[src/rtl/systolic_seq_ctrl.sv]
// Sequencer for an N x N output-stationary MAC array computing C = A * B.
// One job is accepted per start strobe. The controller then issues skewed
// row/column buffer reads, drives the corner cal_en/cal_done pair, waits out
// the drain window and pulses done. Every output comes straight from a flop.
module systolic_seq_ctrl #(
    parameter int N      = 4,
    parameter int K_W    = 8,
    parameter int ADDR_W = 8
) (
    input  logic                clk,
    input  logic                sys_rst,
    input  logic                start,
    input  logic [K_W-1:0]      k_len,
    output logic                busy,
    output logic                done,
    output logic [N-1:0]        a_rd_en,
    output logic [N*ADDR_W-1:0] a_rd_addr,
    output logic [N-1:0]        b_rd_en,
    output logic [N*ADDR_W-1:0] b_rd_addr,
    output logic                cal_en,
    output logic                cal_done,
    output logic [K_W:0]        res_cnt
);

    // One spare bit over res_cnt keeps the internal cycle arithmetic free of wrap.
    localparam int CW = K_W + 2;

    // Reject parameter sets whose longest job would not fit the cycle counter.
    generate
        if ((N > (2 ** (K_W - 1))) || (ADDR_W < K_W)) begin : g_param_check
            $error("systolic_seq_ctrl: need N <= 2**(K_W-1) and ADDR_W >= K_W");
        end
    endgenerate

    typedef enum logic [2:0] {
        ST_IDLE  = 3'd0,
        ST_FEED  = 3'd1,
        ST_FLUSH = 3'd2,
        ST_DRAIN = 3'd3,
        ST_FIN   = 3'd4
    } state_t;

    state_t              state_q, state_d;
    logic [K_W-1:0]      k_q, k_d;
    logic [CW-1:0]       t_q, t_d;
    logic                busy_q, busy_d;
    logic                done_q, done_d;
    logic [N-1:0]        rd_en_q, rd_en_d;
    logic [N*ADDR_W-1:0] rd_addr_q, rd_addr_d;
    logic                cal_en_q, cal_en_d;
    logic                cal_done_q, cal_done_d;
    logic [K_W:0]        res_cnt_q, res_cnt_d;

    logic                active_s;
    logic [CW-1:0]       kk_s, end_s, feed_last_s, flush_last_s;

    // Cycle in which done is shown: cycle 1 for an empty job, else K+2N+1.
    function automatic logic [CW-1:0] job_end(input logic [K_W-1:0] k);
        logic [CW-1:0] e;
        if (k == '0) begin
            e = CW'(1);
        end else begin
            e = CW'(k) + CW'(2 * N + 1);
        end
        return e;
    endfunction

    // Next job cycle, next state and the output values belonging to that cycle.
    always_comb begin
        k_d      = k_q;
        t_d      = t_q;
        active_s = 1'b0;
        case (state_q)
            ST_IDLE: begin
                if (start) begin
                    k_d      = k_len;
                    t_d      = '0;
                    active_s = 1'b1;
                end else begin
                    t_d = '0;
                end
            end
            ST_FIN: begin
                if (t_q >= job_end(k_q)) begin
                    t_d = '0;
                    k_d = '0;
                end else begin
                    // Empty job sits in FIN for cycle 0 and shows done in cycle 1.
                    t_d      = t_q + CW'(1);
                    active_s = 1'b1;
                end
            end
            default: begin
                t_d      = t_q + CW'(1);
                active_s = 1'b1;
            end
        endcase

        kk_s         = CW'(k_d);
        end_s        = job_end(k_d);
        feed_last_s  = kk_s + CW'(N) - CW'(2);
        flush_last_s = kk_s + CW'(N);

        if (active_s) begin
            if ((k_d == '0) || (t_d >= end_s)) begin
                state_d = ST_FIN;
            end else if (t_d <= feed_last_s) begin
                state_d = ST_FEED;
            end else if (t_d <= flush_last_s) begin
                state_d = ST_FLUSH;
            end else begin
                state_d = ST_DRAIN;
            end
        end else begin
            state_d = ST_IDLE;
        end

        busy_d     = (state_d == ST_FEED) || (state_d == ST_FLUSH) || (state_d == ST_DRAIN);
        done_d     = (state_d == ST_FIN) && (t_d == end_s);
        cal_en_d   = busy_d && (t_d >= CW'(1)) && (t_d <= kk_s);
        cal_done_d = busy_d && (k_d != '0) && (t_d == (kk_s + CW'(1)));
        if (state_d == ST_IDLE) begin
            res_cnt_d = '0;
        end else begin
            res_cnt_d = t_d[K_W:0];
        end

        // Buffer i is read in cycles i .. i+K-1 at address t-i.
        rd_en_d   = '0;
        rd_addr_d = '0;
        for (int i = 0; i < N; i++) begin
            if (busy_d && (t_d >= CW'(i)) && (t_d < (CW'(i) + kk_s))) begin
                rd_en_d[i]                    = 1'b1;
                rd_addr_d[i*ADDR_W +: ADDR_W] = ADDR_W'(t_d[K_W-1:0] - K_W'(i));
            end else begin
                rd_en_d[i] = 1'b0;
            end
        end
    end

    // State, latched K, cycle counter and all registered outputs.
    always_ff @(posedge clk) begin
        if (sys_rst) begin
            state_q    <= ST_IDLE;
            k_q        <= '0;
            t_q        <= '0;
            busy_q     <= 1'b0;
            done_q     <= 1'b0;
            rd_en_q    <= '0;
            rd_addr_q  <= '0;
            cal_en_q   <= 1'b0;
            cal_done_q <= 1'b0;
            res_cnt_q  <= '0;
        end else begin
            state_q    <= state_d;
            k_q        <= k_d;
            t_q        <= t_d;
            busy_q     <= busy_d;
            done_q     <= done_d;
            rd_en_q    <= rd_en_d;
            rd_addr_q  <= rd_addr_d;
            cal_en_q   <= cal_en_d;
            cal_done_q <= cal_done_d;
            res_cnt_q  <= res_cnt_d;
        end
    end

    // Rows and columns share one skew schedule, so both sides use the same flops.
    assign busy      = busy_q;
    assign done      = done_q;
    assign a_rd_en   = rd_en_q;
    assign a_rd_addr = rd_addr_q;
    assign b_rd_en   = rd_en_q;
    assign b_rd_addr = rd_addr_q;
    assign cal_en    = cal_en_q;
    assign cal_done  = cal_done_q;
    assign res_cnt   = res_cnt_q;

endmodule

[config.mk]
export PLATFORM = ihp-sg13g2
export DESIGN_NAME = systolic_seq_ctrl
export DESIGN_NICKNAME = d
export VERILOG_FILES = /design/src/rtl/systolic_seq_ctrl.sv
export SDC_FILE = /design/constraint.sdc
export NUM_CORES = 1
export LEC_CHECK = 0
export BUFFER_PORTS_ARGS = -buffer_cell sg13g2_buf_2
export CELL_PAD_IN_SITES_DETAIL_PLACEMENT = 0
export CELL_PAD_IN_SITES_GLOBAL_PLACEMENT = 2
export CORE_MARGIN = 24
export CORE_UTILIZATION = 39
export DETAILED_ROUTE_END_ITERATION = 6
export PLACE_DENSITY = 0.95
export SETUP_SLACK_MARGIN = 0.1
export SLEW_MARGIN = 0
export SYNTH_ARGS = -nofsm -noshare
export SYNTH_HDL_FRONTEND = slang
export SYNTH_SLANG_ARGS = --single-unit
[constraint.sdc]
create_clock -name clk -period 8.15 [get_ports clk]
set_input_delay 0 -clock clk [delete_from_list [all_inputs] [get_ports clk]]
set_output_delay 0 -clock clk [all_outputs]
set_load 0.05 [all_outputs]
==> results of run 1 <==
-- worst min-delay path, delay by kind of cell --
kind                   cells  cell delay [ns]
AOI/OAI and AO/OA          1             0.16
and+or+nand+nor            1             0.07
buffers and inverters      1             0.06
-- cell families after synthesis --
| group | after synthesis |
|---|---|
| AO/OA/AOI/OAI | 167 |
| flip-flops | 69 |
| other | 1 |
| XOR/XNOR | 27 |
| AND/OR/NAND/NOR | 340 |
| buffers and inverters | 123 |
| multiplexers | 12 |
-- routing by layer --
metal   share of wire, %  GRT usage, %  wire, um  up-vias
Metal2                49          22.4     13800     2710
Metal5              0.76        0.0743       212        -
Metal4               6.7         0.187      1870       23
Metal1                 -             -         -     2786
Metal3                43          13.2     12000      310
-- metrics by stage --
| step | setup WS (ns) | utilization [%] | total power [uW] |
|---|---|---|---|
| 5_1_grt | 3.77 | 46.6 | 2040 |
| 4_1_cts | 4.16 | 46.6 | 1940 |
| 3_3_place_gp | 4.25 | 43.3 | 1500 |
| 2_1_floorplan | 5.37 | - | 1290 |
| 3_5_place_dp | 4.17 | 43.3 | 1510 |
| 6_report | 4.15 | 46.6 | 1950 |
-- power groups by stage --
stage               Sequential, uW  Clock, uW  Combinational, uW
global route                   609        449                984
CTS                            603        433                904
floorplan                      696          0                595
detailed placement             607          0                900
finish                         602        427                918
global placement               604          0                897
-- area by class of cell --
| type | count | area [sq um] |
|---|---|---|
| clock inverter | 11 | 59.9 |
| tie | 69 | 501 |
| sequential | 69 | 3380 |
| clock buffer | 17 | 749 |
| multi-input combinational | 546 | 5440 |
| fill | 1526 | 13100 |
| timing repair buffer | 139 | 1190 |
| inverter | 23 | 125 |
-- worst paths after layout --
| path | from | end | depth (start not counted) |
|---|---|---|---|
| worst max-delay path | k_q[0] | a_rd_addr[4] | 16 |
| worst min register to register | t_q[0] | t_q[0] | 1 |
| worst max register to register | k_q[0] | a_rd_addr[4] | 16 |
| worst min-delay path | k_len[6] | k_q[6] | 3 |
-- flip-flops by register name (all words and copies together), names as in the netlist --
signal and cells:
a_rd_addr 32, state_q 3, a_rd_en 4, busy 1, res_cnt 9, k_q 8, done 1, t_q 10
cal_done 1
-- layout by cell type (no fill, tap or decap), types with 13 or more instances in the layout --
master           synthesis  layout
sg13g2_nor2_1           79      79
sg13g2_inv_1            23      34
sg13g2_nand3_1          21      21
sg13g2_nand2_1          77      77
sg13g2_o21ai_1          49      49
sg13g2_nor4_1           18      18
sg13g2_a221oi_1         27      27
sg13g2_nand2b_1         13      13
sg13g2_a21oi_1          57      57
sg13g2_buf_16            0      16
sg13g2_tiehi             1      69
sg13g2_or2_1            13      13
sg13g2_buf_2             9      95
sg13g2_xnor2_1          25      25
sg13g2_buf_1            78      43
sg13g2_dfrbpq_1         69      69
sg13g2_nor3_1           33      33
sg13g2_and2_1           29      29
sg13g2_a21o_1           19      19
-- cells in the mapped netlist, types with 11 or more instances --
| library cell | instances | share of area [%] |
|---|---|---|
| sg13g2_and2_1 | 29 | 2.7 |
| sg13g2_nor2_1 | 79 | 5.8 |
| sg13g2_nand2b_1 | 13 | 1.2 |
| sg13g2_a21o_1 | 19 | 2.5 |
| sg13g2_a221oi_1 | 27 | 4.0 |
| sg13g2_xnor2_1 | 25 | 3.7 |
| sg13g2_a21oi_1 | 57 | 5.3 |
| sg13g2_nor4_1 | 18 | 2.0 |
| sg13g2_or2_1 | 13 | 1.2 |
| sg13g2_nand3_1 | 21 | 1.9 |
| sg13g2_buf_1 | 78 | 5.8 |
| sg13g2_mux2_1 | 11 | 2.0 |
| sg13g2_and3_1 | 11 | 1.4 |
| sg13g2_dfrbpq_1 | 69 | 34 |
| sg13g2_o21ai_1 | 49 | 4.5 |
| sg13g2_nand2_1 | 77 | 5.7 |
| sg13g2_nor3_1 | 33 | 3.0 |
| sg13g2_inv_1 | 23 | 1.3 |
==> run_results.csv, run 1 <==
group,metric,value,unit
power,power_density,170,mW/mm^2
placement,gp_routability_congestion,0.621,
floorplanning,dieWidth,207,um
layout,n_antenna_cell,0,
synthesis,synth_comb_area_leader,"simple AND/OR/NAND/NOR gates",
synthesis,synth-main-ff-cell,"sg13g2_dfrbpq_1",
synthesis,synth_mux_area_share,2.24,%
setup_path,worst-setup-path-type,"reg2reg",
routing,viasPerCell,6.67,
sta,fmax,250,MHz
synthesis,syn-mean-instance-area,13.3,sq um
power,switching_power,817,uW
routing,drcViolationCount,0,
placement,dp_hpwl,22.6,mm
power,ir_worst_vdd,7.01,mV
global_routing,antenna_found_initial,0,
floorplanning,core_region_area,0.0245,sq mm
outcome,status,"complete, but fails checks",
synthesis,post_synth_inst_count,739,
power,clkPwrFrac,21.9,%
floorplanning,die_area,0.0427,sq mm
synthesis,synth_sequential_area_ratio,34.4,%
sta,final_period_minus_worst_setup_slack,4.00,ns
setup_path,timing.critical_path.arrival,4.17,ns
global_routing,grt_first_pass_wirelength,41.4,mm
sta,drv_fanout,1,
power,power.share.combinational,47.1,%
setup_path,cp_num_buf_inv,3,
placement,placed_cells_incl_taps,845,
setup_path,start_kind,"flip-flop",
synthesis,synth_compound_gate_area_share,18.1,%
floorplanning,tapCellCount,0,
setup_path,max_stage_delay,0.41,ns
run,cap_violations,0,
layout,final_cells,874,
layout,final_net_count,876,
global_routing,grt.overflow.total,0,
setup_path,crit_fanout,8,
synthesis,mappedNetlistArea,0.00982,sq mm
routing,remaining_antenna_violation_count_after_routing,0,
synthesis,synth-seq-cells,69,
floorplanning,die-height,207,um
sta,final_max_slew_viol_count,0,
power,leakage,0.871,uW
clocking,cts_num_sinks,69,
layout,layout.cell_area.non_filler,0.0114,sq mm
placement,post_dp_cell_area,0.0106,sq mm
synthesis,yosysUniqueCellTypes,34,
routing,route.final.wire_length,27.9,mm
layout,layout-drive-gt1-share,14.0,%
clocking,clock_tree.root_cell,"sg13g2_buf_8",
setup_path,critPathTopFamily,"simple AND/OR/NAND/NOR gates",
power,switching_share,42.0,%
sta,relSlewSlack,70.6,%
clocking,post_cts_hold_buffer_count,1,
clocking,tritoncts_clock_tree,"built",
worst_hold_path,worstHoldPathType,"in2reg",
sta,crit_share_post_route,49.1,%
floorplanning,fp-row-count,41,
setup_path,critical_path_required,8.32,ns
sta,slew_at_the_pin_closest_to_its_max_slew_limit,0.738,ns
synthesis,synth-simple-area-share,31.1,%
routing,vias,5829,
setup_path,cp_cell_sequence,"nand4_1 -> a21oi_2 -> mux2_2 -> a221oi_1 -> or2_1 -> a21oi_2 -> buf_1 -> buf_1 -> o21ai_1 -> inv_1 -> xnor2_1 -> nor3_1 -> nand3_1 -> nand4_1 -> nor4_2 -> and2_1",
routing,routedWlPerCell,31.9,um
clocking,post_cts.repair.setup_buffers,0,
sta,setup_repair_after_global_routing_missed_its_margin,"false",
power,p_int,1130,uW
power,pwr-share-seq,30.9,%
floorplanning,num_io_pins,96,
synthesis,ys.warnings.count,1,
outcome,violations,"fanout limit",
clocking,cts.reportedPaths.clkPinSlew,0.03,ns
synthesis,fraction_of_synthesized_cell_area_in_xor_and_xnor_cells,3.99,%
clocking,htreeDepth,4,
clocking,cts.path.max_buffers,2,
layout,syn_to_final_growth,16.6,%
sta,finalSetupViolations,0,
floorplanning,starting_density,40.0,%
sta,hold_viol_final,0,
global_routing,grt_max_degree,17,
routing,detail_route.iter0.violations,395,
setup_path,critical_path.endpoint_type,"flip-flop",
clocking,cts-buffers-inserted,17,
clocking,clkLatencyLatePin,0.31,ns
sta,timing.setup.tns,0,ns
sta,clock-skew-final,0.0166,ns
setup_path,minimum_setup_slack_among_reg_to_reg_paths,4.15,ns
placement,placement.io_buffers,95,
routing,drt_first_pass_iters,4,
global_routing,globalRouteTotalUtil,8.72,%
global_routing,vias_in_the_first_global_route,5539,
sta,fin_hold_ws,0.0650,ns
setup_path,max_stage_delay_cell_worst_path,"sg13g2_a221oi_1",
clocking,cts_resized,0,
Note: power is estimated with default switching activity, not from simulation.
==> inputs of run 2 (changes only) <==
- CORE_UTILIZATION: 39 -> 36
- PLACE_DENSITY: 0.95 -> 0.94
- clock period: 8.15 -> 3.89 ns (I/O delays scaled with it)
==> run 2 against run 1 <==
Clock power up 110%. Largest cell class unchanged. Die area up 6.4%. Global-route usage down 0.69 points. Maximum frequency up 13%. Cell count up 2.2%. Sequential cell count unchanged. Sequential power up 110%. Design area up 1.2%. Non-clock buffer count up 19. Critical path depth up 3. Sequential share of layout area down 0.36 points. The flow still finishes with violations (fanout limit).
==> run_results.csv, run 2 (synthesis gave the netlist of run 1 again) <==
group,metric,value,unit
clocking,htreeDepth,4,
placement,dp_worst_setup_slack,0.439,ns
routing,routedWlPerCell,30.8,um
sta,drv_fanout,1,
layout,layout-drive-gt1-share,13.9,%
setup_path,cp_cell_sequence,"inv_1 -> a221oi_1 -> nor4_1 -> a21oi_1 -> a21o_1 -> buf_1 -> a21oi_2 -> buf_1 -> buf_2 -> a221oi_1 -> buf_1 -> nor3_1 -> a221oi_1 -> a21o_1 -> nand3b_1 -> nor4_2 -> or3_1 -> buf_1 -> nor4_1",
sta,finalSetupViolations,0,
clocking,clkLatencyLatePin,0.30,ns
routing,drt_first_pass_iters,5,
sta,timing.setup.tns,0,ns
floorplanning,die-height,213,um
floorplanning,starting_density,36.6,%
setup_path,crit_fanout,8,
sta,clock-skew-final,0.0152,ns
setup_path,crit_path_launch,"t_q[1]",
sta,crit_share_post_route,90.8,%
sta,relSlewSlack,77.0,%
placement,dp_hpwl,22.4,mm
setup_path,worst_r2r_startpoint,"t_q[1]",
setup_path,minimum_setup_slack_among_reg_to_reg_paths,0.36,ns
sta,final_max_slew_viol_count,0,
placement,post_dp_cell_area,0.0108,sq mm
setup_path,critical_path_required,4.06,ns
layout,final_net_count,895,
clocking,cts_num_sinks,69,
global_routing,vias_in_the_first_global_route,5673,
routing,viasPerCell,6.42,
layout,largest_reg_flops,32,
setup_path,start_kind,"flip-flop",
floorplanning,num_io_pins,96,
power,leakage,0.998,uW
layout,layout.cell_area.non_filler,0.0116,sq mm
power,ir_worst_vdd,8.44,mV
routing,routed-wl-metal4,1.40,mm
layout,fillers,1729,
clocking,cts_resized,0,
setup_path,max_stage_delay_cell_worst_path,"sg13g2_dfrbpq_1",
outcome,violations,"fanout limit",
global_routing,globalRouteTotalUtil,8.03,%
clocking,cts.reportedPaths.clkPinSlew,0.03,ns
setup_path,critPathMostFrequentCell,"sg13g2_buf_1",
worst_hold_path,timing.hold.worst.start,"k_len[5]",
setup_path,timing.critical_path.arrival,3.71,ns
clocking,clock_tree.root_cell,"sg13g2_buf_8",
placement,placement.io_buffers,95,
setup_path,critical_path.endpoint_type,"flip-flop",
floorplanning,tapCellCount,0,
outcome,status,"complete, but fails checks",
layout,final_core_utilization,43.2,%
global_routing,grt.overflow.total,0,
sta,setup_repair_after_global_routing_missed_its_margin,"false",
global_routing,grt_max_degree,17,
sta,fmax,283,MHz
floorplanning,die_area,0.0454,sq mm
floorplanning,core_region_area,0.0268,sq mm
layout,final_common_cell,"sg13g2_buf_2",
floorplanning,fp-row-count,43,
routing,vias,5729,
routing,route.final.wire_length,27.5,mm
routing,remaining_antenna_violation_count_after_routing,0,
layout,syn_to_final_growth,18.0,%
global_routing,antenna_found_initial,0,
run,cap_violations,0,
clocking,cts.path.max_buffers,2,
routing,route.metal3.wl,12.9,mm
sta,hold_viol_final,0,
worst_hold_path,worstHoldPathType,"in2reg",
sta,slew_at_the_pin_closest_to_its_max_slew_limit,0.577,ns
setup_path,max_stage_delay,0.25,ns
layout,n_antenna_cell,0,
clocking,cts-buffers-inserted,17,
global_routing,grt_first_pass_wirelength,40.8,mm
power,power_density,352,mW/mm^2
routing,detail_route.iter0.violations,424,
routing,drt-metal2-wl,13.1,mm
sta,final_period_minus_worst_setup_slack,3.53,ns
power,finalPower,4080,uW
clocking,tritoncts_clock_tree,"built",
routing,drcViolationCount,0,
sta,layout_setup_ws,0.357,ns
placement,gp_routability_congestion,0.587,
setup_path,worst-setup-path-type,"reg2reg",
floorplanning,dieWidth,213,um
layout,layout_common_cells,"sg13g2_buf_2, sg13g2_nor2_1, sg13g2_nand2_1, sg13g2_dfrbpq_1, sg13g2_tiehi",
run 2: critical path: cells and delay by family (launching register included):
kind / cells / cell delay, ns
AOI/OAI and AO/OA: 7 / 0.99
buffers and inverters: 6 / 1.10
DFF: 1 / 0.25
and+or+nand+nor: 6 / 1.06
run 2: area by class of cell:
type,instances,area [sq um],area share [%]
clock buffer,17,749,6.47
clock inverter,11,59.9,0.517
inverter,23,125,1.08
multi-input combinational,546,5440,47.0
sequential,69,3380,29.2
tie,69,501,4.32
timing repair buffer,158,1330,11.5
run 2: worst paths after layout:
kind,to,depth (start not counted)
min,k_q[5],4
max,a_rd_addr[26],19
max reg2reg,a_rd_addr[26],19
min reg2reg,t_q[0],1
run 2: metal layers:
metal   vias to the layer above  share of wire [%]  global-route usage, %
Metal5                        -               0.20                      0
Metal4                        8                5.1                  0.147
Metal3                      223                 47                   13.2
Metal2                     2677                 48                   19.5
Metal1                     2821                  -                      -
run 2: repair_timing:
item | CTS | global route
hold buffers | 1 | 0
setup buffers | 0 | 1
setup endpoints to repair | 0 | 6
endpoints found under the hold margin | 2 | 0
run 2: power by group:
group,internal [uW],switching [uW]
logic,563,1370
clock network,623,264
registers,1200,69.2
run 2: stage by stage:
step / hold WS, ns / instances
final: 0.155 / 893
after global routing: 0.198 / 893
after CTS: 0.146 / 892
after detailed placement: 0.194 / 863
after global placement: 0.193 / 863
after floorplan: 0.186 / 807
==> inputs of run 3 (changes only) <==
- ABC_AREA: not set -> 1
- CORE_UTILIZATION: 36 -> 35
==> run 3 against run 2 <==
Critical path type unchanged. Largest power group unchanged. Register-to-register slack better by 0.18 ns. Routed wire length fell by 27%. Total power decreased by 13%. Largest cell class unchanged. Clock-buffer cell count is the same. Utilization increased by 0.48 points. Cell count shrank 10%. The run still ends with fanout limit unresolved. Area after synthesis shrank 13%. Maximum frequency increased by 5.5%.
==> run_results.csv, run 3 <==
group,metric,value,unit
outcome,status,"complete, but fails checks",
outcome,violations,"fanout limit",
clocking,post_cts_hold_buffer_count,1,
floorplanning,core_region_area,0.0236,sq mm
layout,syn_to_final_growth,20.7,%
setup_path,worst_r2r_startpoint,"k_q[1]",
clocking,cts_num_sinks,69,
floorplanning,num_io_pins,96,
setup_path,worstRegToRegCells,29,
routing,routedWlPerCell,25.0,um
sta,finalSetupViolations,0,
routing,drt-metal2-wl,10.6,mm
synthesis,synth_commonest_cells,"sg13g2_nand2_1, sg13g2_nor2_1, sg13g2_dfrbpq_1",
setup_path,regToRegEndpoint,"a_rd_addr[24]",
sta,slew_at_the_pin_closest_to_its_max_slew_limit,0.395,ns
global_routing,antenna_found_initial,0,
synthesis,synth_sequential_area_ratio,39.6,%
layout,layout.cell_area.non_filler,0.0103,sq mm
clocking,htreeDepth,4,
floorplanning,die-height,204,um
setup_path,critPathTopFamily,"simple AND/OR/NAND/NOR gates",
routing,drt_first_pass_iters,5,
setup_path,cp_depth,29,
placement,gp_routability_congestion,0.582,
setup_path,cp_num_buf_inv,3,
setup_path,critical_path.endpoint_type,"flip-flop",
routing,viasPerCell,5.46,
global_routing,grt_max_degree,17,
power,ir_worst_vdd,16.7,mV
synthesis,ys.warnings.count,1,
layout,layout_common_cells,"sg13g2_nand2_1, sg13g2_buf_2, sg13g2_nor2_1, sg13g2_dfrbpq_1, sg13g2_tiehi",
clocking,cts-buffers-inserted,17,
layout,final_net_count,802,
clocking,post_cts.repair.setup_buffers,0,
placement,placement.io_buffers,95,
clocking,cts.reportedPaths.clkPinSlew,0.03,ns
sta,final_period_minus_worst_setup_slack,3.35,ns
routing,route.final.wire_length,20.0,mm
setup_path,start_kind,"flip-flop",
floorplanning,fp-row-count,40,
run,cap_violations,0,
routing,vias,4370,
floorplanning,dieWidth,204,um
synthesis,yosys.cell_count.top_type,"sg13g2_nand2_1",
synthesis,yosysUniqueCellTypes,32,
routing,drcViolationCount,0,
sta,crit_share_post_route,86.1,%
floorplanning,die_area,0.0417,sq mm
sta,setup_repair_after_global_routing_missed_its_margin,"false",
sta,hold_viol_final,0,
synthesis,syn-mean-instance-area,13.3,sq um
routing,routed-wl-metal4,859,um
placement,post_dp_cell_area,0.00947,sq mm
layout,largest_reg_flops,32,
layout,n_antenna_cell,0,
setup_path,timing.critical_path.arrival,3.51,ns
global_routing,globalRouteTotalUtil,6.49,%
synthesis,yosysTopAreaCell,"sg13g2_dfrbpq_1",
routing,route.metal3.wl,8.60,mm
setup_path,critPathMostFrequentCell,"sg13g2_nand2_2",
clocking,cts.path.max_buffers,2,
global_routing,vias_in_the_first_global_route,4425,
global_routing,grt.overflow.total,0,
worst_hold_path,worstHoldPathType,"in2reg",
sta,fmax,299,MHz
synthesis,post_synth_inst_count,641,
setup_path,worst-setup-path-type,"reg2reg",
global_routing,grt_first_pass_wirelength,30.5,mm
setup_path,max_stage_delay,0.35,ns
setup_path,critical_path_sink,"a_rd_addr[24]",
sta,timing.setup.tns,0,ns
sta,relSlewSlack,84.3,%
clocking,tritoncts_clock_tree,"built",
setup_path,minimum_setup_slack_among_reg_to_reg_paths,0.54,ns
floorplanning,tapCellCount,0,
synthesis,mappedNetlistArea,0.00853,sq mm
clocking,clkLatencyLatePin,0.29,ns
floorplanning,starting_density,36.2,%
power,leakage,0.872,uW
sta,final_max_slew_viol_count,0,
sta,drv_fanout,1,
synthesis,synth_top_cells_by_area,"sg13g2_dfrbpq_1, sg13g2_nand2_1, sg13g2_nor2_1, sg13g2_nand2_2, sg13g2_nor3_2",
setup_path,crit_path_launch,"k_q[1]",
synthesis,synth_top_area_share,39.6,%
setup_path,max_stage_delay_cell_worst_path,"sg13g2_nand3_1",
clocking,cts_resized,0,
routing,remaining_antenna_violation_count_after_routing,0,
sta,clock-skew-final,0.00460,ns
worst_hold_path,whs_path_depth,5,
synthesis,synth-seq-cells,69,
setup_path,crit_fanout,8,
layout,layout-drive-gt1-share,27.4,%
setup_path,critical_path_required,4.05,ns
synthesis,synth-main-ff-cell,"sg13g2_dfrbpq_1",
clocking,clock_tree.root_cell,"sg13g2_buf_8",
layout,final_common_cell,"sg13g2_nand2_1",
power,power_density,344,mW/mm^2
placement,dp_hpwl,16.8,mm
routing,detail_route.iter0.violations,205,
run 3: cell families (layout without fill, tap and decap cells):
family | count (synthesis) | after routing | synth area share [%]
xor+xnor | 20 | 20 | 3.40
buf+inv | 127 | 218 | 11.9
simple gates | 369 | 369 | 38.7
flops | 69 | 69 | 39.6
other cells | 1 | 69 | 0.0851
compound gates | 55 | 55 | 6.23
run 3: layout make-up:
class	instances	area, sq um
Inverter	71	435
Clock buffer	17	749
Tie cell	69	501
Timing Repair Buffer	119	1050
Fill cell	1531	13300
Multi-Input combinational cell	444	4130
Sequential cell	69	3380
Clock inverter	11	59.9
run 3: layer usage:
layer   global-route usage [%]  vias to the layer above  share of wire [%]
Metal5                       0                        -               0.11
Metal4                  0.0737                        2                4.3
Metal3                    10.1                      124                 43
Metal2                    16.5                     1974                 53
Metal1                       -                     2270                  -
run 3: tightest hold or removal path: stages:
cell	delay (ns)
sg13g2_buf_2	0.06
sg13g2_nand2_1	0.03
sg13g2_o21ai_1	0.05
sg13g2_nand2_1	0.06
sg13g2_a21oi_1	0.06
run 3: power by group:
group          internal [uW]  switching (uW)
Clock                    623             248
Sequential              1170            54.3
Combinational            389            1050
Total                   2180            1350
run 3: per-stage QoR:
step	utilization (%)	setup WS [ns]	instances	hold WS [ns]	power, uW
2_1_floorplan	-	1.42	709	0.131	2370
3_3_place_gp	40.2	0.684	771	0.210	2680
3_5_place_dp	40.2	0.585	771	0.211	2680
4_1_cts	43.7	0.577	800	0.00505	3570
5_1_grt	43.7	0.254	800	0.0404	3730
6_report	43.7	0.542	800	0.0119	3540
run 3: how the worst min path moves through the flow:
stage | from | endpoint | slack (ns)
final | k_len[0] | k_q[0] | 0.01
after global routing | k_len[0] | k_q[0] | 0.04
after detailed placement | sys_rst | a_rd_en[2] | 0.21
after CTS | k_len[0] | k_q[0] | 0.005
after floorplan | sys_rst | state_q[1] | 0.13
after global placement | sys_rst | a_rd_en[2] | 0.21
